Note: the PDK is modified. The flow below ran on ASAP7 with modified .lib files, in which the cells' delays, pin capacitances and power were randomly rescaled. The results are therefore not those of the original ASAP7. The other PDK files (.lef, .gds, wire RC) are unchanged.

$ cat src/rtl/ball_motion.sv
// ball_motion: ball position/velocity keeper for the pong video pipeline.
// Tracks the raster from the sync generator strobes, decodes the ball pixel,
// latches paddle collisions during the frame and moves the ball once per
// frame on vreset. Between points the ball is hidden for SERVE_FRAMES frames.
//
// Ports:
//   clk           pixel clock (shared with the sync generators)
//   reset         asynchronous, active-low reset
//   hreset        1-cycle strobe at the start of each line
//   hblank        horizontal blanking
//   vreset        1-cycle strobe at the start of each frame (with an hreset)
//   vblank        vertical blanking
//   lpaddle_video left paddle pixel active
//   rpaddle_video right paddle pixel active
//   ball_video    ball pixel active (combinational)
//   miss_left     1-cycle pulse when the ball passes X_MIN
//   miss_right    1-cycle pulse when the ball passes X_MAX
//   serving       high while the ball is hidden between points
//   ball_x/ball_y ball left-edge x / top-edge y
module ball_motion #(
  parameter int BALL_SIZE    = 4,
  parameter int X_MIN        = 80,
  parameter int X_MAX        = 440,
  parameter int Y_MIN        = 16,
  parameter int Y_MAX        = 250,
  parameter int X_START      = 256,
  parameter int Y_START      = 128,
  parameter int H_SPEED      = 2,
  parameter int V_SPEED      = 1,
  parameter int SERVE_FRAMES = 60
) (
  input  logic       clk,
  input  logic       reset,
  input  logic       hreset,
  input  logic       hblank,
  input  logic       vreset,
  input  logic       vblank,
  input  logic       lpaddle_video,
  input  logic       rpaddle_video,
  output logic       ball_video,
  output logic       miss_left,
  output logic       miss_right,
  output logic       serving,
  output logic [8:0] ball_x,
  output logic [8:0] ball_y
);

  localparam int CNT_W = $clog2(SERVE_FRAMES + 1);

  // 10-bit thresholds so the sums below never wrap
  localparam logic [9:0] SIZE10 = 10'(BALL_SIZE);
  localparam logic [9:0] X_LO   = 10'(X_MIN + H_SPEED);
  localparam logic [9:0] X_HI   = 10'(X_MAX + 1);
  localparam logic [9:0] Y_LO   = 10'(Y_MIN + V_SPEED);
  localparam logic [9:0] Y_HI   = 10'(Y_MAX + 1);
  localparam logic [9:0] HSP10  = 10'(H_SPEED);
  localparam logic [9:0] VSP10  = 10'(V_SPEED);

  typedef enum logic {SERVE, PLAY} state_t;

  state_t           state, state_nxt;
  logic [8:0]       hcount, vcount;
  logic [CNT_W-1:0] serve_cnt;
  logic             dir_right, dir_down;
  logic             lhit, rhit;

  logic [9:0] x10, y10, h10, v10;
  logic       in_box, dir_ref, miss_l, miss_r, serve_done;

  assign x10 = {1'b0, ball_x};
  assign y10 = {1'b0, ball_y};
  assign h10 = {1'b0, hcount};
  assign v10 = {1'b0, vcount};

  assign in_box = (h10 >= x10) && (h10 < x10 + SIZE10) &&
                  (v10 >= y10) && (v10 < y10 + SIZE10);

  // Direction after paddle reflection; a hit on the trailing side is ignored.
  always_comb begin
    dir_ref = dir_right;
    if (lhit && !dir_right)     dir_ref = 1'b1;
    else if (rhit && dir_right) dir_ref = 1'b0;
  end

  assign miss_l     = (state == PLAY) && !dir_ref && (x10 < X_LO);
  assign miss_r     = (state == PLAY) && dir_ref && (x10 + SIZE10 + HSP10 > X_HI);
  assign serve_done = (serve_cnt == CNT_W'(SERVE_FRAMES - 1));

  // Raster counters
  always_ff @(posedge clk or negedge reset) begin
    if (!reset) begin
      hcount <= '0;
      vcount <= '0;
    end else if (vreset) begin
      hcount <= '0;
      vcount <= '0;
    end else if (hreset) begin
      hcount <= '0;
      vcount <= vcount + 9'd1;
    end else if (hcount != 9'd511) begin
      hcount <= hcount + 9'd1;
    end
  end

  // FSM: state register
  always_ff @(posedge clk or negedge reset) begin
    if (!reset) state <= SERVE;
    else        state <= state_nxt;
  end

  // FSM: next state
  always_comb begin
    state_nxt = state;
    if (vreset) begin
      case (state)
        SERVE:   if (serve_done) state_nxt = PLAY;
        PLAY:    if (miss_l || miss_r) state_nxt = SERVE;
        default: state_nxt = SERVE;
      endcase
    end
  end

  // FSM: outputs
  always_comb begin
    serving    = (state == SERVE);
    ball_video = (state == PLAY) && !hblank && !vblank && in_box;
  end

  // Motion, hit latches and miss pulses
  always_ff @(posedge clk or negedge reset) begin
    if (!reset) begin
      serve_cnt  <= '0;
      ball_x     <= 9'(X_START);
      ball_y     <= 9'(Y_START);
      dir_right  <= 1'b1;
      dir_down   <= 1'b1;
      lhit       <= 1'b0;
      rhit       <= 1'b0;
      miss_left  <= 1'b0;
      miss_right <= 1'b0;
    end else begin
      miss_left  <= vreset && miss_l;
      miss_right <= vreset && miss_r;
      if (vreset) begin
        // frame boundary: clear beats a same-cycle hit
        lhit <= 1'b0;
        rhit <= 1'b0;
        if (state == SERVE) begin
          serve_cnt <= serve_done ? '0 : serve_cnt + 1'b1;
        end else begin
          dir_right <= dir_ref;
          if (miss_l || miss_r) begin
            // reload and serve toward the side that missed; no vertical step
            ball_x    <= 9'(X_START);
            ball_y    <= 9'(Y_START);
            dir_right <= miss_r;
          end else begin
            ball_x <= dir_ref ? ball_x + 9'(H_SPEED) : ball_x - 9'(H_SPEED);
            if (dir_down) begin
              if (y10 + SIZE10 + VSP10 > Y_HI) dir_down <= 1'b0;
              else                             ball_y   <= ball_y + 9'(V_SPEED);
            end else begin
              if (y10 < Y_LO) dir_down <= 1'b1;
              else            ball_y   <= ball_y - 9'(V_SPEED);
            end
          end
        end
      end else if (ball_video) begin
        if (lpaddle_video) lhit <= 1'b1;
        if (rpaddle_video) rhit <= 1'b1;
      end
    end
  end

endmodule
$ cat config.mk
export PLATFORM = asap7
export DESIGN_NAME = ball_motion
export DESIGN_NICKNAME = d
export VERILOG_FILES = /design/src/rtl/ball_motion.sv
export SDC_FILE = /design/constraint.sdc
export NUM_CORES = 1
export LEC_CHECK = 0
export BC_NLDM_LIB_FILES = /design/modified/asap7sc7p5t_AO_RVT_FF_nldm_211120.lib /design/modified/asap7sc7p5t_INVBUF_RVT_FF_nldm_220122.lib /design/modified/asap7sc7p5t_OA_RVT_FF_nldm_211120.lib /design/modified/asap7sc7p5t_SIMPLE_RVT_FF_nldm_211120.lib /design/modified/asap7sc7p5t_SEQ_RVT_FF_nldm_220123.lib
export BUFFER_PORTS_ARGS = -buffer_cell BUFx2_ASAP7_75t_R
export CAP_MARGIN = 20
export CORE_MARGIN = 1
export CORE_UTILIZATION = 55
export CORNER = BC
export CTS_CLUSTER_SIZE = 20
export DETAILED_ROUTE_END_ITERATION = 10
export GPL_TIMING_DRIVEN = 0
export PLACE_DENSITY = 0.78
export SLEW_MARGIN = 20
export SYNTH_ARGS = -nofsm -noshare
export SYNTH_HDL_FRONTEND = slang
export SYNTH_SLANG_ARGS = --single-unit
export TNS_END_PERCENT = 1
$ cat constraint.sdc
# times in ps, capacitances in fF
create_clock -name clk -period 390 [get_ports clk]
set_clock_uncertainty 20 [all_clocks]
set_input_delay 58.5 -clock clk [delete_from_list [all_inputs] [get_ports clk]]
set_output_delay 58.5 -clock clk [all_outputs]
set_load 2 [all_outputs]
$ cat asap7_excerpts/config.mk
# Some lines of asap7/config.mk
# A value set with ?= is a default, which the design's own settings replace.
export DONT_USE_CELLS          = *x1p*_ASAP7* *xp*_ASAP7*
export DONT_USE_CELLS          += SDF* ICG*
export IO_PLACER_H             ?= M4
export IO_PLACER_V             ?= M5
export PLACE_DENSITY ?= 0.60
export MIN_ROUTING_LAYER       ?= M2
export MIN_CLK_ROUTING_LAYER   ?= M4
export MAX_ROUTING_LAYER       ?= M7
$ cat asap7_excerpts/tech.lef
# Some lines of asap7/lef/asap7_tech_1x_201209.lef
LAYER M1
  TYPE ROUTING ;
  DIRECTION VERTICAL ;
  PITCH 0.036 ;
  WIDTH 0.018 ;
END M1
LAYER M2
  TYPE ROUTING ;
  DIRECTION HORIZONTAL ;
  WIDTH 0.018 ;
  PITCH 0.045 0.036 ;
END M2
LAYER M3
  TYPE ROUTING ;
  DIRECTION VERTICAL ;
  PITCH 0.036 ;
  WIDTH 0.018 ;
END M3
LAYER M4
  TYPE ROUTING ;
  DIRECTION HORIZONTAL ;
  PITCH 0.048 ;
  WIDTH 0.024 ;
END M4
LAYER M5
  TYPE ROUTING ;
  DIRECTION VERTICAL ;
  PITCH 0.048 ;
  WIDTH 0.024 ;
END M5
LAYER M6
  TYPE ROUTING ;
  DIRECTION HORIZONTAL ;
  PITCH 0.064 ;
  WIDTH 0.032 ;
END M6
LAYER M7
  TYPE ROUTING ;
  DIRECTION VERTICAL ;
  PITCH 0.064 ;
  WIDTH 0.032 ;
  TYPE ROUTING ;
  DIRECTION VERTICAL ;
END M7
# Some lines of asap7/lef/asap7sc7p5t_28_R_1x_220121a.lef
SITE asap7sc7p5t
  CLASS CORE ;
  SIZE 0.054 BY 0.270 ;
END asap7sc7p5t
$ cat asap7_excerpts/setRC.tcl
# Some lines of asap7/setRC.tcl
# kohm/um and fF/um, for estimates until the routed wires are extracted.
set_layer_rc -layer M2 -resistance 4.62311E-02 -capacitance 1.84542E-01
set_layer_rc -layer M3 -resistance 3.63251E-02 -capacitance 1.53955E-01
set_layer_rc -layer M4 -resistance 2.03083E-02 -capacitance 1.89434E-01
set_layer_rc -layer M5 -resistance 1.93005E-02 -capacitance 1.71593E-01
set_layer_rc -layer M6 -resistance 1.18619E-02 -capacitance 1.76146E-01
set_layer_rc -layer M7 -resistance 1.25311E-02 -capacitance 1.47030E-01
set_wire_rc -signal -resistance 3.23151E-02 -capacitance 1.73323E-01
set_wire_rc -clock -resistance 5.13971E-02 -capacitance 1.44549E-01
$ cat asap7_excerpts/modified/cells.lib
/* Modified .lib (not the original ASAP7 values) */
/* An excerpt, not the whole library; the values are the modified ones that the flow read. It holds,
   for a selection of cell families, the type with the most total area after synthesis (run 1). Some
   cells of the worst setup path after layout (run 1) are included. Some of that path's arcs have
   their delay table, with only the index points near the path's slews and loads. Of an arc's
   conditions, only those that set its delay on the path are kept. The other tables are samples, cut
   to their first index points. All files have the units and conditions of the first. Everything
   else is left out. */
/* /design/modified/asap7sc7p5t_AO_RVT_FF_nldm_211120.lib (modified) */
library (asap7sc7p5t_AO_RVT_FF_nldm_211120) {
  delay_model : table_lookup;
  capacitive_load_unit (1,ff);
  leakage_power_unit : "1pW";
  time_unit : "1ps";
  voltage_unit : "1V";
  input_threshold_pct_fall : 50;
  input_threshold_pct_rise : 50;
  nom_voltage : 0.77;
  output_threshold_pct_fall : 50;
  output_threshold_pct_rise : 50;
  slew_lower_threshold_pct_fall : 10;
  slew_lower_threshold_pct_rise : 10;
  slew_upper_threshold_pct_fall : 90;
  slew_upper_threshold_pct_rise : 90;
  lu_table_template (delay_template_7x7_x1) {
    variable_1 : input_net_transition;
    variable_2 : total_output_net_capacitance;
  }
  power_lut_template (power_template_7x7_x1) {
    variable_1 : input_transition_time;
    variable_2 : total_output_net_capacitance;
  }
  cell (AO21x1_ASAP7_75t_R) {
    area : 0.08748;
    leakage_power () {
      value : 100.879;
    }
    pin (Y) {
      direction : output;
      function : "(A1 * A2) + (B)";
      timing () {
        related_pin : "B";
        timing_sense : positive_unate;
        timing_type : combinational;
        when : "(!A1 * A2)";
        cell_fall (delay_template_7x7_x1) {
          index_1 ("5, 10, 20, 40, 80");
          index_2 ("0.72, 1.44");
          values ( \
            "13.0377, 14.9369", \
            "14.0076, 15.9083", \
            "15.8247, 17.7443", \
            "18.6306, 20.6235", \
            "22.821, 24.9093" \
          );
        }
      }
      internal_power () {
        related_pin : "B";
        when : "(!A1 * !A2)";
        rise_power (power_template_7x7_x1) {
          index_1 ("5, 10, 20");
          index_2 ("0.72, 1.44, 2.88");
          values ( \
            "0.124563, 0.130423, 0.135505", \
            "0.118582, 0.123404, 0.128664", \
            "0.11508, 0.119451, 0.125006" \
          );
        }
      }
    }
    pin (A1) {
      direction : input;
      capacitance : 0.694409;
      rise_capacitance : 0.694409;
      fall_capacitance : 0.684989;
    }
    pin (A2) {
      direction : input;
      capacitance : 0.710274;
      rise_capacitance : 0.710274;
      fall_capacitance : 0.710081;
    }
    pin (B) {
      direction : input;
      capacitance : 0.710599;
      rise_capacitance : 0.702036;
      fall_capacitance : 0.710599;
    }
  }
  cell (AO221x1_ASAP7_75t_R) {
    area : 0.1458;
    pin (Y) {
      direction : output;
      function : "(A1 * A2) + (B1 * B2) + (C)";
      timing () {
        related_pin : "B1";
        timing_sense : positive_unate;
        timing_type : combinational;
        when : "(A1 * !A2 * B2 * !C)";
        cell_fall (delay_template_7x7_x1) {
          index_1 ("10, 20");
          index_2 ("0.72, 1.44, 2.88");
          values ( \
            "17.5513, 19.7734, 23.4655", \
            "19.9952, 22.1989, 25.8914" \
          );
        }
      }
    }
    pin (A1) {
      direction : input;
      capacitance : 0.587326;
      rise_capacitance : 0.578906;
      fall_capacitance : 0.587326;
    }
    pin (A2) {
      direction : input;
      capacitance : 0.549037;
      rise_capacitance : 0.545852;
      fall_capacitance : 0.549037;
    }
    pin (B1) {
      direction : input;
      capacitance : 0.638887;
      rise_capacitance : 0.638872;
      fall_capacitance : 0.638887;
    }
    pin (B2) {
      direction : input;
      capacitance : 0.602096;
      rise_capacitance : 0.602096;
      fall_capacitance : 0.596412;
    }
    pin (C) {
      direction : input;
      capacitance : 0.598541;
      rise_capacitance : 0.589891;
      fall_capacitance : 0.598541;
    }
  }
}
/* /design/modified/asap7sc7p5t_INVBUF_RVT_FF_nldm_220122.lib (modified) */
library (asap7sc7p5t_INVBUF_RVT_FF_nldm_211120) {
  lu_table_template (delay_template_7x7_x1) {
    variable_1 : input_net_transition;
    variable_2 : total_output_net_capacitance;
  }
  cell (BUFx2_ASAP7_75t_R) {
    area : 0.0729;
    leakage_power () {
      value : 114.812;
    }
    pin (Y) {
      direction : output;
      function : "A";
    }
    pin (A) {
      direction : input;
      capacitance : 0.536649;
      rise_capacitance : 0.536649;
      fall_capacitance : 0.536337;
    }
  }
  cell (BUFx6f_ASAP7_75t_R) {
    area : 0.1458;
    pin (Y) {
      direction : output;
      function : "A";
      timing () {
        related_pin : "A";
        timing_sense : positive_unate;
        timing_type : combinational;
        cell_fall (delay_template_7x7_x1) {
          index_1 ("5, 10, 20, 40");
          index_2 ("2.88, 5.76");
          values ( \
            "17.4931, 19.9395", \
            "20.0477, 22.4762", \
            "24.6609, 27.1271", \
            "31.2821, 33.885" \
          );
        }
      }
    }
    pin (A) {
      direction : input;
      capacitance : 1.23984;
      rise_capacitance : 1.23984;
      fall_capacitance : 1.23655;
    }
  }
  cell (INVx1_ASAP7_75t_R) {
    area : 0.04374;
    leakage_power () {
      value : 49.2505;
    }
    pin (Y) {
      direction : output;
      function : "!A";
      timing () {
        related_pin : "A";
        timing_sense : negative_unate;
        timing_type : combinational;
        cell_rise (delay_template_7x7_x1) {
          index_1 ("5, 10");
          index_2 ("0.72, 1.44, 2.88");
          values ( \
            "7.20728, 9.94776, 15.314", \
            "9.2583, 12.2814, 17.6235" \
          );
        }
      }
    }
    pin (A) {
      direction : input;
      capacitance : 0.676879;
      rise_capacitance : 0.676841;
      fall_capacitance : 0.676879;
    }
  }
}
/* /design/modified/asap7sc7p5t_OA_RVT_FF_nldm_211120.lib (modified) */
library (asap7sc7p5t_OA_RVT_FF_nldm_211120) {
  lu_table_template (delay_template_7x7_x1) {
    variable_1 : input_net_transition;
    variable_2 : total_output_net_capacitance;
  }
  cell (OA211x2_ASAP7_75t_R) {
    area : 0.11664;
    pin (Y) {
      direction : output;
      function : "(A1 * B * C) + (A2 * B * C)";
      timing () {
        related_pin : "B";
        timing_sense : positive_unate;
        timing_type : combinational;
        when : "(A1 * A2 * C)";
        cell_fall (delay_template_7x7_x1) {
          index_1 ("5, 10, 20");
          index_2 ("1.44, 2.88");
          values ( \
            "34.265, 38.1227", \
            "36.387, 40.2403", \
            "40.5781, 44.4369" \
          );
        }
      }
    }
    pin (A1) {
      direction : input;
      capacitance : 0.562813;
      rise_capacitance : 0.558105;
      fall_capacitance : 0.562813;
    }
    pin (A2) {
      direction : input;
      capacitance : 0.593236;
      rise_capacitance : 0.59287;
      fall_capacitance : 0.593236;
    }
    pin (B) {
      direction : input;
      capacitance : 0.454498;
      rise_capacitance : 0.454498;
      fall_capacitance : 0.447503;
    }
    pin (C) {
      direction : input;
      capacitance : 0.465151;
      rise_capacitance : 0.465151;
      fall_capacitance : 0.456708;
    }
  }
  cell (OA21x2_ASAP7_75t_R) {
    area : 0.10206;
    leakage_power () {
      value : 179.957;
    }
    pin (Y) {
      direction : output;
      function : "(A1 * B) + (A2 * B)";
    }
    pin (A1) {
      direction : input;
      capacitance : 0.643091;
      rise_capacitance : 0.634525;
      fall_capacitance : 0.643091;
    }
    pin (A2) {
      direction : input;
      capacitance : 0.67443;
      rise_capacitance : 0.67443;
      fall_capacitance : 0.674358;
    }
    pin (B) {
      direction : input;
      capacitance : 0.661774;
      rise_capacitance : 0.661774;
      fall_capacitance : 0.654422;
    }
  }
}
/* /design/modified/asap7sc7p5t_SIMPLE_RVT_FF_nldm_211120.lib (modified) */
library (asap7sc7p5t_SIMPLE_RVT_FF_nldm_250407) {
  lu_table_template (delay_template_7x7) {
    variable_1 : input_net_transition;
    variable_2 : total_output_net_capacitance;
  }
  power_lut_template (power_template_7x7) {
    variable_1 : input_transition_time;
    variable_2 : total_output_net_capacitance;
  }
  cell (AND2x4_ASAP7_75t_R) {
    area : 0.1458;
    pin (Y) {
      direction : output;
      function : "(A * B)";
      timing () {
        related_pin : "A";
        timing_sense : positive_unate;
        timing_type : combinational;
        cell_fall (delay_template_7x7) {
          index_1 ("10, 20");
          index_2 ("2.88, 5.76, 11.52");
          values ( \
            "21.8794, 24.9367, 30.1688", \
            "26.405, 29.4598, 34.6972" \
          );
        }
      }
    }
    pin (A) {
      direction : input;
      capacitance : 1.22984;
      rise_capacitance : 1.22984;
      fall_capacitance : 1.20519;
    }
    pin (B) {
      direction : input;
      capacitance : 1.18516;
      rise_capacitance : 1.18305;
      fall_capacitance : 1.18516;
    }
  }
  cell (AND3x1_ASAP7_75t_R) {
    area : 0.08748;
    cell_leakage_power : 82.5373;
    leakage_power () {
      value : 82.5373;
    }
    pin (Y) {
      direction : output;
      function : "(A * B * C)";
      internal_power () {
        related_pin : "C";
        rise_power (power_template_7x7) {
          index_1 ("5, 10");
          index_2 ("0.72, 1.44");
          values ( \
            "0.242624, 0.249213", \
            "0.235469, 0.241987" \
          );
        }
      }
    }
    pin (A) {
      direction : input;
      capacitance : 0.712121;
      rise_capacitance : 0.71114;
      fall_capacitance : 0.712121;
    }
    pin (B) {
      direction : input;
      capacitance : 0.667567;
      rise_capacitance : 0.667567;
      fall_capacitance : 0.655391;
    }
    pin (C) {
      direction : input;
      capacitance : 0.703505;
      rise_capacitance : 0.703505;
      fall_capacitance : 0.690491;
    }
  }
  cell (MAJx2_ASAP7_75t_R) {
    area : 0.13122;
    cell_leakage_power : 119.145;
    leakage_power () {
      value : 119.145;
    }
    pin (Y) {
      direction : output;
      function : "(A * B) + (A * C) + (B * C)";
      timing () {
        related_pin : "A";
        timing_sense : positive_unate;
        timing_type : combinational;
        cell_rise (delay_template_7x7) {
          index_1 ("5, 10");
          index_2 ("1.44, 2.88");
          values ( \
            "16.076, 18.5631", \
            "17.4732, 19.9565" \
          );
        }
      }
    }
    pin (A) {
      direction : input;
      capacitance : 0.633685;
      rise_capacitance : 0.633685;
      fall_capacitance : 0.633392;
    }
    pin (B) {
      direction : input;
      capacitance : 1.20067;
      rise_capacitance : 1.19006;
      fall_capacitance : 1.20067;
    }
    pin (C) {
      direction : input;
      capacitance : 1.03398;
      rise_capacitance : 1.03153;
      fall_capacitance : 1.03398;
    }
  }
  cell (NAND2x1_ASAP7_75t_R) {
    area : 0.08748;
    cell_leakage_power : 61.3392;
    leakage_power () {
      value : 61.3392;
    }
    pin (Y) {
      direction : output;
      function : "(!A) + (!B)";
      timing () {
        related_pin : "A";
        timing_sense : negative_unate;
        timing_type : combinational;
        cell_rise (delay_template_7x7) {
          index_1 ("5, 10, 20");
          index_2 ("0.72, 1.44");
          values ( \
            "9.07328, 11.4159", \
            "10.991, 13.3476", \
            "14.3843, 17.1884" \
          );
        }
      }
    }
    pin (A) {
      direction : input;
      capacitance : 1.24083;
      rise_capacitance : 1.24083;
      fall_capacitance : 1.20211;
    }
    pin (B) {
      direction : input;
      capacitance : 1.24263;
      rise_capacitance : 1.24078;
      fall_capacitance : 1.24263;
    }
  }
  cell (NOR2x1_ASAP7_75t_R) {
    area : 0.08748;
    cell_leakage_power : 66.9744;
    leakage_power () {
      value : 66.9744;
    }
    pin (Y) {
      direction : output;
      function : "(!A * !B)";
      timing () {
        related_pin : "A";
        timing_sense : negative_unate;
        timing_type : combinational;
        cell_rise (delay_template_7x7) {
          index_1 ("5, 10");
          index_2 ("0.72, 1.44, 2.88");
          values ( \
            "7.41358, 9.47765, 13.5147", \
            "8.74522, 10.8752, 14.9324" \
          );
        }
      }
    }
    pin (A) {
      direction : input;
      capacitance : 1.01318;
      rise_capacitance : 0.979058;
      fall_capacitance : 1.01318;
    }
    pin (B) {
      direction : input;
      capacitance : 1.0269;
      rise_capacitance : 1.0269;
      fall_capacitance : 1.02507;
    }
  }
  cell (OR3x1_ASAP7_75t_R) {
    area : 0.08748;
    cell_leakage_power : 71.3506;
    leakage_power () {
      value : 71.3506;
    }
    pin (Y) {
      direction : output;
      function : "(A) + (B) + (C)";
    }
    pin (A) {
      direction : input;
      capacitance : 0.614473;
      rise_capacitance : 0.614473;
      fall_capacitance : 0.613319;
    }
    pin (B) {
      direction : input;
      capacitance : 0.576396;
      rise_capacitance : 0.565372;
      fall_capacitance : 0.576396;
    }
    pin (C) {
      direction : input;
      capacitance : 0.607492;
      rise_capacitance : 0.595173;
      fall_capacitance : 0.607492;
    }
  }
  cell (OR5x1_ASAP7_75t_R) {
    area : 0.11664;
    pin (Y) {
      direction : output;
      function : "(A) + (B) + (C) + (D) + (E)";
      timing () {
        related_pin : "E";
        timing_sense : positive_unate;
        timing_type : combinational;
        cell_fall (delay_template_7x7) {
          index_1 ("10, 20");
          index_2 ("1.44, 2.88, 5.76");
          values ( \
            "49.0053, 56.1296, 67.852", \
            "51.0158, 58.1302, 69.835" \
          );
        }
      }
    }
    pin (A) {
      direction : input;
      capacitance : 0.5333;
      rise_capacitance : 0.5333;
      fall_capacitance : 0.53151;
    }
    pin (B) {
      direction : input;
      capacitance : 0.491129;
      rise_capacitance : 0.480419;
      fall_capacitance : 0.491129;
    }
    pin (C) {
      direction : input;
      capacitance : 0.489246;
      rise_capacitance : 0.478015;
      fall_capacitance : 0.489246;
    }
    pin (D) {
      direction : input;
      capacitance : 0.489627;
      rise_capacitance : 0.477525;
      fall_capacitance : 0.489627;
    }
    pin (E) {
      direction : input;
      capacitance : 0.52795;
      rise_capacitance : 0.515077;
      fall_capacitance : 0.52795;
    }
  }
  cell (TIEHIx1_ASAP7_75t_R) {
    area : 0.04374;
    cell_leakage_power : 1.16754;
    leakage_power () {
      value : 1.16754;
    }
    pin (H) {
      direction : output;
      function : "1";
    }
  }
  cell (XNOR2x2_ASAP7_75t_R) {
    area : 0.16038;
    cell_leakage_power : 168.258;
    leakage_power () {
      value : 168.258;
    }
    pin (Y) {
      direction : output;
      function : "(A * B) + (!A * !B)";
      timing () {
        related_pin : "A";
        timing_sense : non_unate;
        timing_type : combinational;
        cell_rise (delay_template_7x7) {
          index_1 ("5, 10");
          index_2 ("1.44, 2.88");
          values ( \
            "18.8691, 20.9325", \
            "19.9205, 21.9888" \
          );
        }
      }
    }
    pin (A) {
      direction : input;
      capacitance : 1.3528;
      rise_capacitance : 1.34479;
      fall_capacitance : 1.3528;
    }
    pin (B) {
      direction : input;
      capacitance : 1.26792;
      rise_capacitance : 1.26792;
      fall_capacitance : 1.14777;
    }
  }
}
/* /design/modified/asap7sc7p5t_SEQ_RVT_FF_nldm_220123.lib (modified) */
library (asap7sc7p5t_SEQ_RVT_FF_nldm_220123) {
  lu_table_template (delay_template_7x7) {
    variable_1 : input_net_transition;
    variable_2 : total_output_net_capacitance;
  }
  power_lut_template (passive_power_template_7x1) {
    variable_1 : input_transition_time;
  }
  cell (DFFASRHQNx1_ASAP7_75t_R) {
    area : 0.37908;
    leakage_power () {
      value : 184.951;
    }
    pin (QN) {
      direction : output;
      function : "IQN";
      timing () {
        related_pin : "CLK";
        timing_sense : non_unate;
        timing_type : rising_edge;
        cell_fall (delay_template_7x7) {
          index_1 ("40, 80, 160");
          index_2 ("0.72, 1.44");
          values ( \
            "63.4597, 68.9782", \
            "71.2331, 76.7447", \
            "81.4372, 86.9211" \
          );
        }
      }
    }
    pin (CLK) {
      direction : input;
      capacitance : 0.684287;
      rise_capacitance : 0.684287;
      fall_capacitance : 0.684023;
      internal_power () {
        when : "(!D * !RESETN * !SETN * !QN)";
        rise_power (passive_power_template_7x1) {
          index_1 ("5, 10");
          values ( \
            "0.197355, 0.194499" \
          );
        }
      }
    }
    pin (D) {
      direction : input;
      capacitance : 0.847863;
      rise_capacitance : 0.847863;
      fall_capacitance : 0.843895;
    }
    pin (RESETN) {
      direction : input;
      capacitance : 1.09196;
      rise_capacitance : 1.09196;
      fall_capacitance : 1.08841;
    }
    pin (SETN) {
      direction : input;
      capacitance : 1.58367;
      rise_capacitance : 1.58047;
      fall_capacitance : 1.58367;
    }
    ff (IQN,IQNN) {
      clear : "!SETN";
      clocked_on : "CLK";
      next_state : "!D";
      preset : "!RESETN";
    }
  }
}
Results with the modified .lib:
Cells and area after synthesis (run 1), for the excerpt's cell types
{"cell": "DFFASRHQNx1", "n": 48, "total_area_um2": 18.196}
{"cell": "AO21x1", "n": 32, "total_area_um2": 2.799}
{"cell": "AND3x1", "n": 29, "total_area_um2": 2.537}
{"cell": "XNOR2x2", "n": 13, "total_area_um2": 2.085}
{"cell": "OR3x1", "n": 21, "total_area_um2": 1.837}
{"cell": "NAND2x1", "n": 20, "total_area_um2": 1.750}
{"cell": "OA21x2", "n": 17, "total_area_um2": 1.735}
{"cell": "INVx1", "n": 37, "total_area_um2": 1.618}
{"cell": "BUFx2", "n": 18, "total_area_um2": 1.312}
{"cell": "BUFx6f", "n": 8, "total_area_um2": 1.166}
{"cell": "MAJx2", "n": 8, "total_area_um2": 1.050}
{"cell": "AO221x1", "n": 7, "total_area_um2": 1.021}
{"cell": "NOR2x1", "n": 11, "total_area_um2": 0.962}
{"cell": "OA211x2", "n": 8, "total_area_um2": 0.933}
{"cell": "OR5x1", "n": 7, "total_area_um2": 0.816}
{"cell": "AND2x4", "n": 2, "total_area_um2": 0.292}
{"cell": "TIEHIx1", "n": 1, "total_area_um2": 0.044}
{"cell": "other types (26)", "n": 133, "total_area_um2": 14.667}
{"cell": "all cells", "n": 420, "total_area_um2": 54.821}

Slew, load and delay along the final worst setup path (run 1)
Loads are pin plus wire capacitance. Wire resistance can move a delay away from a plain table lookup.
{"block": "layout_path_start", "path_type": "register to output", "launch_clock_arrival_ps": 67.1}
{"cell": "DFFASRHQNx1", "pins": "CLK->QN", "edge_in_out": "rise->fall", "input_wire_delay_ps": 0.0, "in_slew_ps": 57.6, "output_load_fF": 1.35, "arc_delay_ps": 71.6}
{"cell": "BUFx6f", "pins": "A->Y", "edge_in_out": "fall->fall", "input_wire_delay_ps": 0.1, "in_slew_ps": 25.9, "output_load_fF": 3.32, "arc_delay_ps": 26.9}
{"cell": "OR5x1", "pins": "E->Y", "edge_in_out": "fall->fall", "input_wire_delay_ps": 0.6, "in_slew_ps": 10.6, "output_load_fF": 4.02, "arc_delay_ps": 60.5}
{"cell": "AO21x1", "pins": "B->Y", "edge_in_out": "fall->fall", "input_wire_delay_ps": 0.7, "in_slew_ps": 41.4, "output_load_fF": 0.53, "arc_delay_ps": 18.3}
{"cell": "OA211x2", "pins": "B->Y", "edge_in_out": "fall->fall", "input_wire_delay_ps": 0.0, "in_slew_ps": 6.0, "output_load_fF": 1.83, "arc_delay_ps": 35.6}
{"cell": "AO221x1", "pins": "B1->Y", "edge_in_out": "fall->fall", "input_wire_delay_ps": 0.3, "in_slew_ps": 16.5, "output_load_fF": 0.84, "arc_delay_ps": 19.5}
{"cell": "AO21x1", "pins": "B->Y", "edge_in_out": "fall->fall", "input_wire_delay_ps": 0.1, "in_slew_ps": 8.2, "output_load_fF": 1.26, "arc_delay_ps": 15.0}
{"cell": "OA211x2", "pins": "B->Y", "edge_in_out": "fall->fall", "input_wire_delay_ps": 0.2, "in_slew_ps": 8.6, "output_load_fF": 2.64, "arc_delay_ps": 38.8}
{"cell": "AND2x4", "pins": "A->Y", "edge_in_out": "fall->fall", "input_wire_delay_ps": 0.5, "in_slew_ps": 19.3, "output_load_fF": 1.33, "arc_delay_ps": 24.4}
{"cell": "BUFx6f", "pins": "A->Y", "edge_in_out": "fall->fall", "input_wire_delay_ps": 0.1, "in_slew_ps": 7.4, "output_load_fF": 2.16, "arc_delay_ps": 18.1}
{"block": "layout_capture", "arrival_ps": 398.6, "required_ps": 311.5, "slack_ps": -87.1}

Results with the modified .lib:
==> flow_metrics.env, run 1 <==
export IMPL_setup_tns_ps=-104.0
export IMPL_grt_setup_unrepaired="yes"
export IMPL_reg2reg_slack_ps=-17
export IMPL_fin_cells=591
export IMPL_yosysTopAreaCellShare=0.3319
export IMPL_finalHoldViolations=0
export IMPL_r2r_end="ball_x[8]$_DFFE_PN1P_"
export IMPL_maxCapViolations=0
export IMPL_clk_transition_reported_paths_ps=58
export IMPL_core_area_um2=96.58
export IMPL_htree_levels=2
export IMPL_critPathCapture="ball_video"
export IMPL_ff_latch_area_um2=18.20
export IMPL_ant_nets=0
export IMPL_io_buffers=27
export IMPL_gp_congestion=0.5782
export IMPL_synth_top_cell_by_area="DFFASRHQNx1"
export IMPL_cts_made_buffers=5
export IMPL_cp_startpoint="ball_x[6]$_DFFE_PN0P_"
export IMPL_cp_end_kind="primary output"
export IMPL_cts_root_buf="BUFx2"
export IMPL_drc=0
export IMPL_cts_sink_count=48
export IMPL_nNetsFinal=532
export IMPL_ir_drop_uv=4713
export IMPL_slew_viol_final=0
export IMPL_nFillCells=541
export IMPL_critPathArrivalTime_ps=399
export IMPL_syn_area_um2=54.82
export IMPL_area_growth_pct=15.00
export IMPL_mostFrequentLayoutCell="BUFx2"
export IMPL_crit_type="flip-flop to primary output"
export IMPL_fp_dieH_um=11.98
export IMPL_io_pins=30
export IMPL_post_dp_hpwl_um=800.3
export IMPL_max_stage_delay_ps=72
export IMPL_postLayoutCoreUtil=0.6528
export IMPL_gr_usage_all_layers=0.09141
export IMPL_start_util=0.5676
export IMPL_grt_pass1_wl_um=1782
export IMPL_worst_ep_required_time_ps=312
export IMPL_synthAdderAreaFrac=0.03404
export IMPL_place_inst=566
export IMPL_avgSynthCellArea_um2=0.1305
export IMPL_synth_distinct_cells=43
export IMPL_via_count=4224
export IMPL_period_needed_ps=477.1
export IMPL_synth_seq_cells=48
export IMPL_drtPass1Iterations=4
export IMPL_relSlewSlack=0.3254
export IMPL_synth_comb_area_leader="simple AND/OR/NAND/NOR gates"
export IMPL_cts_buffer_depth=2
export IMPL_synth_simple_area_share=0.2590
export IMPL_setup_viol=2
export IMPL_multi_input_area_um2=31.08
export IMPL_cp_start_kind="flip-flop"
export IMPL_clock_latency_ps=69
export IMPL_finalWorstSetupSlack_ps=-87.13
export IMPL_grt_pass1_vias=3748
export IMPL_fmax_mhz=2096
export IMPL_ys_flop_type="DFFASRHQNx1"
export IMPL_initialDrtViolationCount=166
export IMPL_path_max_fanout=5
export IMPL_r2r_start="ball_x[2]$_DFFE_PN0P_"
export IMPL_synthCells=420
export IMPL_tightest_slew_ps=215.9
export IMPL_diodes=0
export IMPL_die_x_um=11.98
export IMPL_drt_vias_per_instance=7.147
export IMPL_p_per_area_nw_per_um2=14580
export IMPL_cts_tree="built"
export IMPL_power_leakage_uw=0.04428
export IMPL_final_cell_mix="BUFx2, DFFASRHQNx1, TIEHIx1, INVx1, AO21x1"
export IMPL_holdCritPathClass="input pin to flip-flop"
export IMPL_violations="negative setup slack"
export IMPL_synth_warnings=1
export IMPL_path_cells="BUFx6f -> OR5x1 -> AO21x1 -> OA211x2 -> AO221x1 -> AO21x1 -> OA211x2 -> AND2x4 -> BUFx6f"
export IMPL_r2r_cells=12
export IMPL_outcome="finished, violations left"
export IMPL_whs_path_depth=3
export IMPL_synth_compound_area_frac=0.2213
export IMPL_grt_max_degree=49
export IMPL_layout_drive_gt1_share=0.3815
export IMPL_gr_total_overflow=0
export IMPL_postSynth_asyncResetShare=1.000
export IMPL_fin_crit_sh=1.223
export IMPL_ys_seq_area_frac=0.3319
export IMPL_wl_per_cell_um=1.824
export IMPL_rows=36
export IMPL_netlist_top_cells_area="DFFASRHQNx1, AO21x1, AND3x1"
export IMPL_synth_xor_xnor_area_share=0.05266
export IMPL_dieArea_um2=143.6
export IMPL_routed_wl_um=1078
export IMPL_crit_slowest_cell="DFFASRHQNx1"
## per-layer routing
layer	up-vias	GRT usage	routed length [µm]
M7	-	0	0
M6	0	0	0
M5	0	0.01571	19
M4	27	0.01548	103
M3	246	0.1834	529
M2	2355	0.2298	426
M1	1596	-	-
## worst min-delay path by stage
stage | startpoint | end | slack (ps)
final | hreset | vcount[0]$_DFFE_PN0P_ | 2
after global routing | hreset | vcount[0]$_DFFE_PN0P_ | 2
after CTS | hreset | hcount[7]$_DFFE_PN0P_ | 2
after detailed placement | rhit$_DFFE_PN0P_ | rhit$_DFFE_PN0P_ | 44
after global placement | rhit$_DFFE_PN0P_ | rhit$_DFFE_PN0P_ | 43
after floorplan | reset | ball_x[8]$_DFFE_PN1P_ | 2
## registers in the layout (all words and copies together) (netlist names)
register / count
dir_right: 1
state: 1
ball_y: 9
miss_left: 1
dir_down: 1
serve_cnt: 6
hcount: 9
lhit: 1
vcount: 9
ball_x: 8
miss_right: 1
rhit: 1
## report_power, final
part           switching [µW]  total, µW  internal [µW]  leakage [µW]
sequential               44.2        172            128       0.00509
combinational             402        664            261        0.0388
clock                    72.1       83.7           11.6      0.000386
## logic make-up (layout without fill, tap and decap cells)
kind of cell,Yosys count,after routing
simple gates,151,151
buf+inv,80,132
other cells,2,49
flops,48,48
compound gates,109,109
xor+xnor,18,18
fa+ha+maj,12,12
## layout make-up
type | instances | share of cell area
Tap cell | 72 | 0.03330
Sequential cell | 48 | 0.2886
Clock inverter | 1 | 0.001388
Buffer | 32 | 0.04718
Inverter | 45 | 0.03469
Clock buffer | 5 | 0.005782
Timing Repair Buffer | 49 | 0.06198
Tie cell | 49 | 0.03400
Multi-Input combinational cell | 290 | 0.4931
## cell usage after synthesis (all sizes together) (8+ instances only)
master and count:
AND2 25, OR2 15, OA211 8, AND3 30
NAND2 20, AOI21 10, OAI21 13, AO32 8
AO21 34, INV 45, OR3 21, BUF 35
DFFASRHQN 48, NOR2 13, OR4 8, MAJ 8
XNOR2 13, OA21 17
## metrics by stage
| step | total power [µW] | hold slack (ps) | area (µm²) | setup slack, ps |
|---|---|---|---|---|
| after floorplan | 725.0 | 2.133 | 56.88 | -0.9059 |
| after global placement | 805.8 | 43.07 | 60.94 | -31.47 |
| after detailed placement | 812.8 | 44.45 | 60.96 | -32.67 |
| after CTS | 917.6 | 2.449 | 63.03 | -87.35 |
| after global routing | 958.7 | 1.515 | 63.04 | -95.80 |
| final | 919.1 | 2.424 | 63.04 | -87.13 |
## repair_timing
| item | 4_1_cts | 5_1_grt |
|---|---|---|
| resized for setup | 6 | 1 |
| hold buffers | 5 | 0 |
| pin swaps | 5 | 1 |
| hold endpoints to repair | 24 | 0 |
| setup buffers | 12 | 5 |
| endpoints found under the setup margin | 2 | 7 |
## critical path, delay by kind of cell (launching register included)
family                 cells  cell delay [ps]
AND/OR/NAND/NOR            2               85
flip-flops                 1               72
buffers and inverters      2               45
AO/OA/AOI/OAI              5              127
(Power assumes the default switching activity.)
==> run 2, diff against run 1 <==
CORE_MARGIN = 2   (was 1)
GPL_TIMING_DRIVEN = default   (was 0)
SKIP_LAST_GASP = 1   (was default)
Results with the modified .lib:
==> run 2 against run 1 <==
  * Wire length up 2.7%
  * Combinational power down 2%
  * Fmax up 3.5%
  * First-iteration DRC count down 48%
  * Flip-flop and latch count unchanged
  * Cell area down 0.74%
  * The run still ends with negative setup slack unresolved
  * Non-clock buffer count down 6
  * Sequential power up 8%
  * Via count down 0.45%
  * Worst hold slack better by 2.3 ps
==> flow_metrics.env, run 2 (synthesis results as in run 1) <==
export IMPL_outcome="finished, violations left"
export IMPL_violations="negative setup slack"
export IMPL_wl_per_cell_um=1.886
export IMPL_cp_end_kind="primary output"
export IMPL_p_comb_frac=0.702
export IMPL_fmax_mhz=2169
export IMPL_drtPass1Iterations=6
export IMPL_postLayoutCoreUtil=0.6515
export IMPL_dr_wl_m4_um=105
export IMPL_path_cells="OR5x1 -> AO21x1 -> OA211x2 -> AO221x1 -> AO21x1 -> OA211x2 -> AND2x4 -> BUFx6f"
export IMPL_crit_type="flip-flop to primary output"
export IMPL_power_leakage_uw=0.04323
export IMPL_max_stage_delay_ps=85
export IMPL_cp_start_kind="flip-flop"
export IMPL_final_cell_mix="DFFASRHQNx1, TIEHIx1, BUFx3, INVx1, BUFx2"
export IMPL_layout_drive_gt1_share=0.3709
export IMPL_grt_pass1_wl_um=1831
export IMPL_cts_root_buf="BUFx2"
export IMPL_area_growth_pct=14.15
export IMPL_ff_latch_area_um2=18.20
export IMPL_m2Wirelength_um=391
export IMPL_slew_viol_final=0
export IMPL_nFillCells=531
export IMPL_via_count=4205
export IMPL_p_per_area_nw_per_um2=14830
export IMPL_hold_ws_ps=4.679
export IMPL_seqPwrFrac=0.201
export IMPL_period_needed_ps=461.0
export IMPL_crit_family="compound AO/OA/AOI/OAI gates"
export IMPL_critPathArrivalTime_ps=383
export IMPL_post_dp_hpwl_um=874.4
export IMPL_grt_pass1_vias=3883
export IMPL_tightest_slew_ps=176.6
export IMPL_worst_ep_required_time_ps=312
export IMPL_cts_buffer_depth=2
export IMPL_gr_total_overflow=0
export IMPL_clock_latency_ps=70
export IMPL_finalWorstSetupSlack_ps=-71.01
export IMPL_fp_dieH_um=13.98
export IMPL_grt_max_degree=27
export IMPL_pre_cts_ws_ps=10.26
export IMPL_core_area_um2=96.05
export IMPL_cts_sink_count=48
export IMPL_fin_cells=587
export IMPL_fin_crit_sh=1.182
export IMPL_worst_path_buf_inv=1
export IMPL_multi_input_area_um2=31.08
export IMPL_dieArea_um2=195.5
export IMPL_htree_levels=2
export IMPL_cts_made_buffers=5
export IMPL_gp_congestion=0.5912
export IMPL_setup_viol=2
export IMPL_holdCritPathClass="input pin to asynchronous set/reset pin"
export IMPL_drt_vias_per_instance=7.164
export IMPL_io_pins=30
export IMPL_drc=0
export IMPL_clock_power_share=0.097
export IMPL_rows=36
export IMPL_finalHoldViolations=0
export IMPL_route_m3_wl_um=581
export IMPL_ir_drop_uv=4666
export IMPL_initialDrtViolationCount=87
export IMPL_routed_wl_um=1107
export IMPL_nNetsFinal=526
export IMPL_io_buffers=28
export IMPL_die_x_um=13.98
export IMPL_power_switching_uw=523.7
export IMPL_diodes=0
export IMPL_ant_nets=0
export IMPL_setup_tns_ps=-71.36
export IMPL_maxCapViolations=0
export IMPL_cts_tree="built"
export IMPL_path_max_fanout=4
export IMPL_gr_usage_all_layers=0.06944
export IMPL_start_util=0.5707
export IMPL_internal_power_uw=404.5
export IMPL_grt_setup_unrepaired="yes"
export IMPL_switching_share=0.5642
export IMPL_reg_largest_list="ball_y (9), hcount (9), vcount (9)"
export IMPL_crit_slowest_cell="DFFASRHQNx1"
export IMPL_relSlewSlack=0.4480
export IMPL_place_inst=571
export IMPL_clk_transition_reported_paths_ps=59
run 2: cell types whose count changed in the layout (fill, tap and decap cells not counted):
cell and delta:
INVx3 +1, INVx1 +3, BUFx3 +15, BUFx6f -4
BUFx4f -1, BUFx2 -16, INVx2 -2
run 2: what timing repair did:
item                                    in CTS  in global routing
setup buffers                                2                  1
hold endpoints to repair                    28                  0
hold buffers                                 5                  0
gates resized for setup                      4                  1
pin swaps                                    8                  6
endpoints found under the setup margin       2                  2
run 2: worst paths after layout:
| path | from | end | slack [ps] | depth (start not counted) |
|---|---|---|---|---|
| max | ball_x[5]$_DFFE_PN0P_ | ball_video | -71 | 8 |
| min | reset | ball_y[2]$_DFFE_PN0P_ | 5 | 2 |
| max reg2reg | lhit$_DFFE_PN0P_ | ball_x[8]$_DFFE_PN1P_ | -0.4 | 13 |
| min reg2reg | state$_DFFE_PN0P_ | state$_DFFE_PN0P_ | 46 | 1 |
| max in group asynchronous | reset | serve_cnt[4]$_DFFE_PN0P_ | 227 | 3 |
| min in group clk | vreset | miss_right$_DFF_PN0_ | 9 | 3 |
run 2: stage by stage:
stage / instance area (µm²) / power, µW
after floorplan: 56.88 / 725.0
final: 62.58 / 928.2
after global placement: 61.25 / 824.1
after CTS: 62.46 / 926.5
after global routing: 62.58 / 969.3
after detailed placement: 61.25 / 832.1
run 2: cell type report:
type                       count  share of cell area
clock buffer                   5            0.005825
clock inverter                 3            0.003262
inverter                      45             0.03448
multi-input combinational    290              0.4967
sequential                    48              0.2908
tap                           72             0.03355
tie                           49             0.03425
timing repair buffer          75              0.1011
run 2: power groups by stage:
| stage | Sequential (µW) | Clock (µW) | Combinational (µW) |
|---|---|---|---|
| global route | 191 | 95.8 | 683 |
| detailed placement | 188 | 0 | 644 |
| finish | 186 | 89.8 | 652 |
| global placement | 186 | 0 | 638 |
| floorplan | 169 | 0 | 556 |
| CTS | 186 | 90.8 | 650 |
run 2: layer usage:
metal / part of all wire / GRT usage
M7: 0 / 0
M4: 0.095 / 0.01597
M2: 0.35 / 0.1551
M6: 0 / 0
M5: 0.025 / 0.01407
M3: 0.52 / 0.1491
==> run 3, diff against run 2 <==
CORE_UTILIZATION = 56   (was 55)
CTS_BUF_LIST = BUFx8_ASAP7_75t_R   (was default)
PLACE_DENSITY = 0.8   (was 0.78)
Results with the modified .lib:
==> run 3 against run 2 <==
  * The run still ends with negative setup slack unresolved
  * Global-route usage increased by 0.096 points
  * Wire length increased by 0.81%
  * Register-to-register slack improved by 5 ps
  * Critical path depth unchanged
  * Worst hold slack worse by 4.4 ps
  * First-iteration DRC count up 24%
  * Utilization rose by 1.2 points
  * Flip-flop and latch count did not move
  * Count of clock-buffer cells in the layout is the same
  * Largest power group unchanged
==> flow_metrics.env, run 3 (synthesis results as in run 1) <==
export IMPL_outcome="finished, violations left"
export IMPL_violations="negative setup slack"
export IMPL_grt_setup_unrepaired="yes"
export IMPL_ff_latch_area_um2=18.20
export IMPL_cts_made_buffers=5
export IMPL_via_count=4265
export IMPL_finalHoldViolations=0
export IMPL_wl_per_cell_um=1.901
export IMPL_path_max_fanout=3
export IMPL_nNetsFinal=526
export IMPL_core_area_um2=95.53
export IMPL_io_buffers=28
export IMPL_grt_pass1_wl_um=1833
export IMPL_worst_ep_required_time_ps=312
export IMPL_gp_congestion=0.5967
export IMPL_clk_transition_reported_paths_ps=24
export IMPL_nFillCells=489
export IMPL_ant_nets=0
export IMPL_cts_hold_buf=0
export IMPL_diodes=0
export IMPL_r2r_cells=13
export IMPL_gr_usage_all_layers=0.07040
export IMPL_holdCritPathClass="input pin to asynchronous set/reset pin"
export IMPL_r2r_end="ball_x[8]$_DFFE_PN1P_"
export IMPL_fp_dieH_um=13.89
export IMPL_cts_buffer_depth=2
export IMPL_maxCapViolations=0
export IMPL_io_pins=30
export IMPL_cts_tree="built"
export IMPL_routed_wl_um=1116
export IMPL_drt_vias_per_instance=7.266
export IMPL_slew_viol_final=0
export IMPL_critPathArrivalTime_ps=365
export IMPL_relSlewSlack=0.4557
export IMPL_cp_end_kind="primary output"
export IMPL_gr_total_overflow=0
export IMPL_clock_latency_ps=60
export IMPL_p_per_area_nw_per_um2=15260
export IMPL_period_needed_ps=443.4
export IMPL_power_total_uw=966.4
export IMPL_fmax_mhz=2256
export IMPL_ir_drop_uv=4566
export IMPL_design_area_um2=63.34
export IMPL_cp_start_kind="flip-flop"
export IMPL_initialDrtViolationCount=108
export IMPL_dieArea_um2=193.0
export IMPL_crit_type="flip-flop to primary output"
export IMPL_placed_area_um2=60.96
export IMPL_tightest_slew_ps=174.2
export IMPL_reg2reg_slack_ps=5
export IMPL_drc=0
export IMPL_r2r_start="ball_x[2]$_DFFE_PN0P_"
export IMPL_reg_largest_list="ball_y (9), hcount (9), vcount (9)"
export IMPL_multi_input_area_um2=31.08
export IMPL_cts_sink_count=48
export IMPL_finalWorstSetupSlack_ps=-53.36
export IMPL_cts_root_buf="BUFx8"
export IMPL_area_growth_pct=15.53
export IMPL_htree_levels=2
export IMPL_die_x_um=13.89
export IMPL_drtPass1Iterations=4
export IMPL_grt_pass1_vias=3834
export IMPL_fin_crit_sh=1.137
export IMPL_layout_drive_gt1_share=0.3728
export IMPL_setup_viol=1
export IMPL_post_dp_hpwl_um=880.8
export IMPL_power_leakage_uw=0.04455
export IMPL_final_cell_mix="DFFASRHQNx1, TIEHIx1, BUFx3, INVx1, AO21x1"
export IMPL_start_util=0.5739
export IMPL_rows=36
export IMPL_grt_max_degree=26
-- run 3: area by class of cell --
cell class,count,area share
Inverter,45,0.03407
Clock inverter,3,0.004144
Multi-Input combinational cell,290,0.4908
Tap cell,72,0.03315
Sequential cell,48,0.2873
Tie cell,49,0.03384
Clock buffer,5,0.01381
Timing Repair Buffer,75,0.1029
-- run 3: critical path, cell delays in order (launching register included) --
cell and delay, ps:
DFFASRHQNx1 66, OR5x1 64, XNOR2x2 25, AND2x2 19, OR3x1 32, AO221x1 22
OA222x2 34, AND2x4 22, BUFx6f 19
-- run 3: timing repair --
| item | 4_1_cts | 5_1_grt |
|---|---|---|
| setup buffers | 12 | 0 |
| pin swaps | 10 | 1 |
| setup endpoints to repair | 1 | 2 |
| resized for setup | 5 | 0 |
-- run 3: per-stage QoR --
stage,cells,util,TNS [ps],hold WS (ps),worst slack (ps)
finish,587,0.6630,-53.36,0.3038,-53.36
global route,587,0.6630,-65.76,1.493,-60.99
CTS,587,0.6630,-50.89,2.516,-50.89
detailed placement,567,0.6381,0,44.27,3.872
global placement,567,0.6381,0,43.92,6.716
floorplan,467,-,-0.9059,2.133,-0.9059
-- run 3: worst max path at each step --
stage / start / endpoint / depth (start not counted)
floorplan: dir_right$_DFFE_PN1P_ / ball_x[8]$_DFFE_PN1P_ / 13
global route: ball_y[5]$_DFFE_PN0P_ / ball_video / 9
global placement: ball_x[3]$_DFFE_PN0P_ / ball_video / 9
finish: ball_y[5]$_DFFE_PN0P_ / ball_video / 8
CTS: ball_y[5]$_DFFE_PN0P_ / ball_video / 9
detailed placement: ball_x[3]$_DFFE_PN0P_ / ball_video / 9
-- run 3: metal layers --
metal,global-route usage,share of wire,wire length [µm],vias up
M7,0,0,0,-
M6,0,0,0,0
M5,0.01435,0.022,25,2
M4,0.01645,0.099,110,32
M1,-,-,-,1588
M2,0.1583,0.35,392,2357
M3,0.1506,0.53,586,286
-- run 3: power by group --
part           internal, µW  switching (µW)
sequential              127            56.2
combinational           269             397
clock                  36.3            81.3
total                   432             535
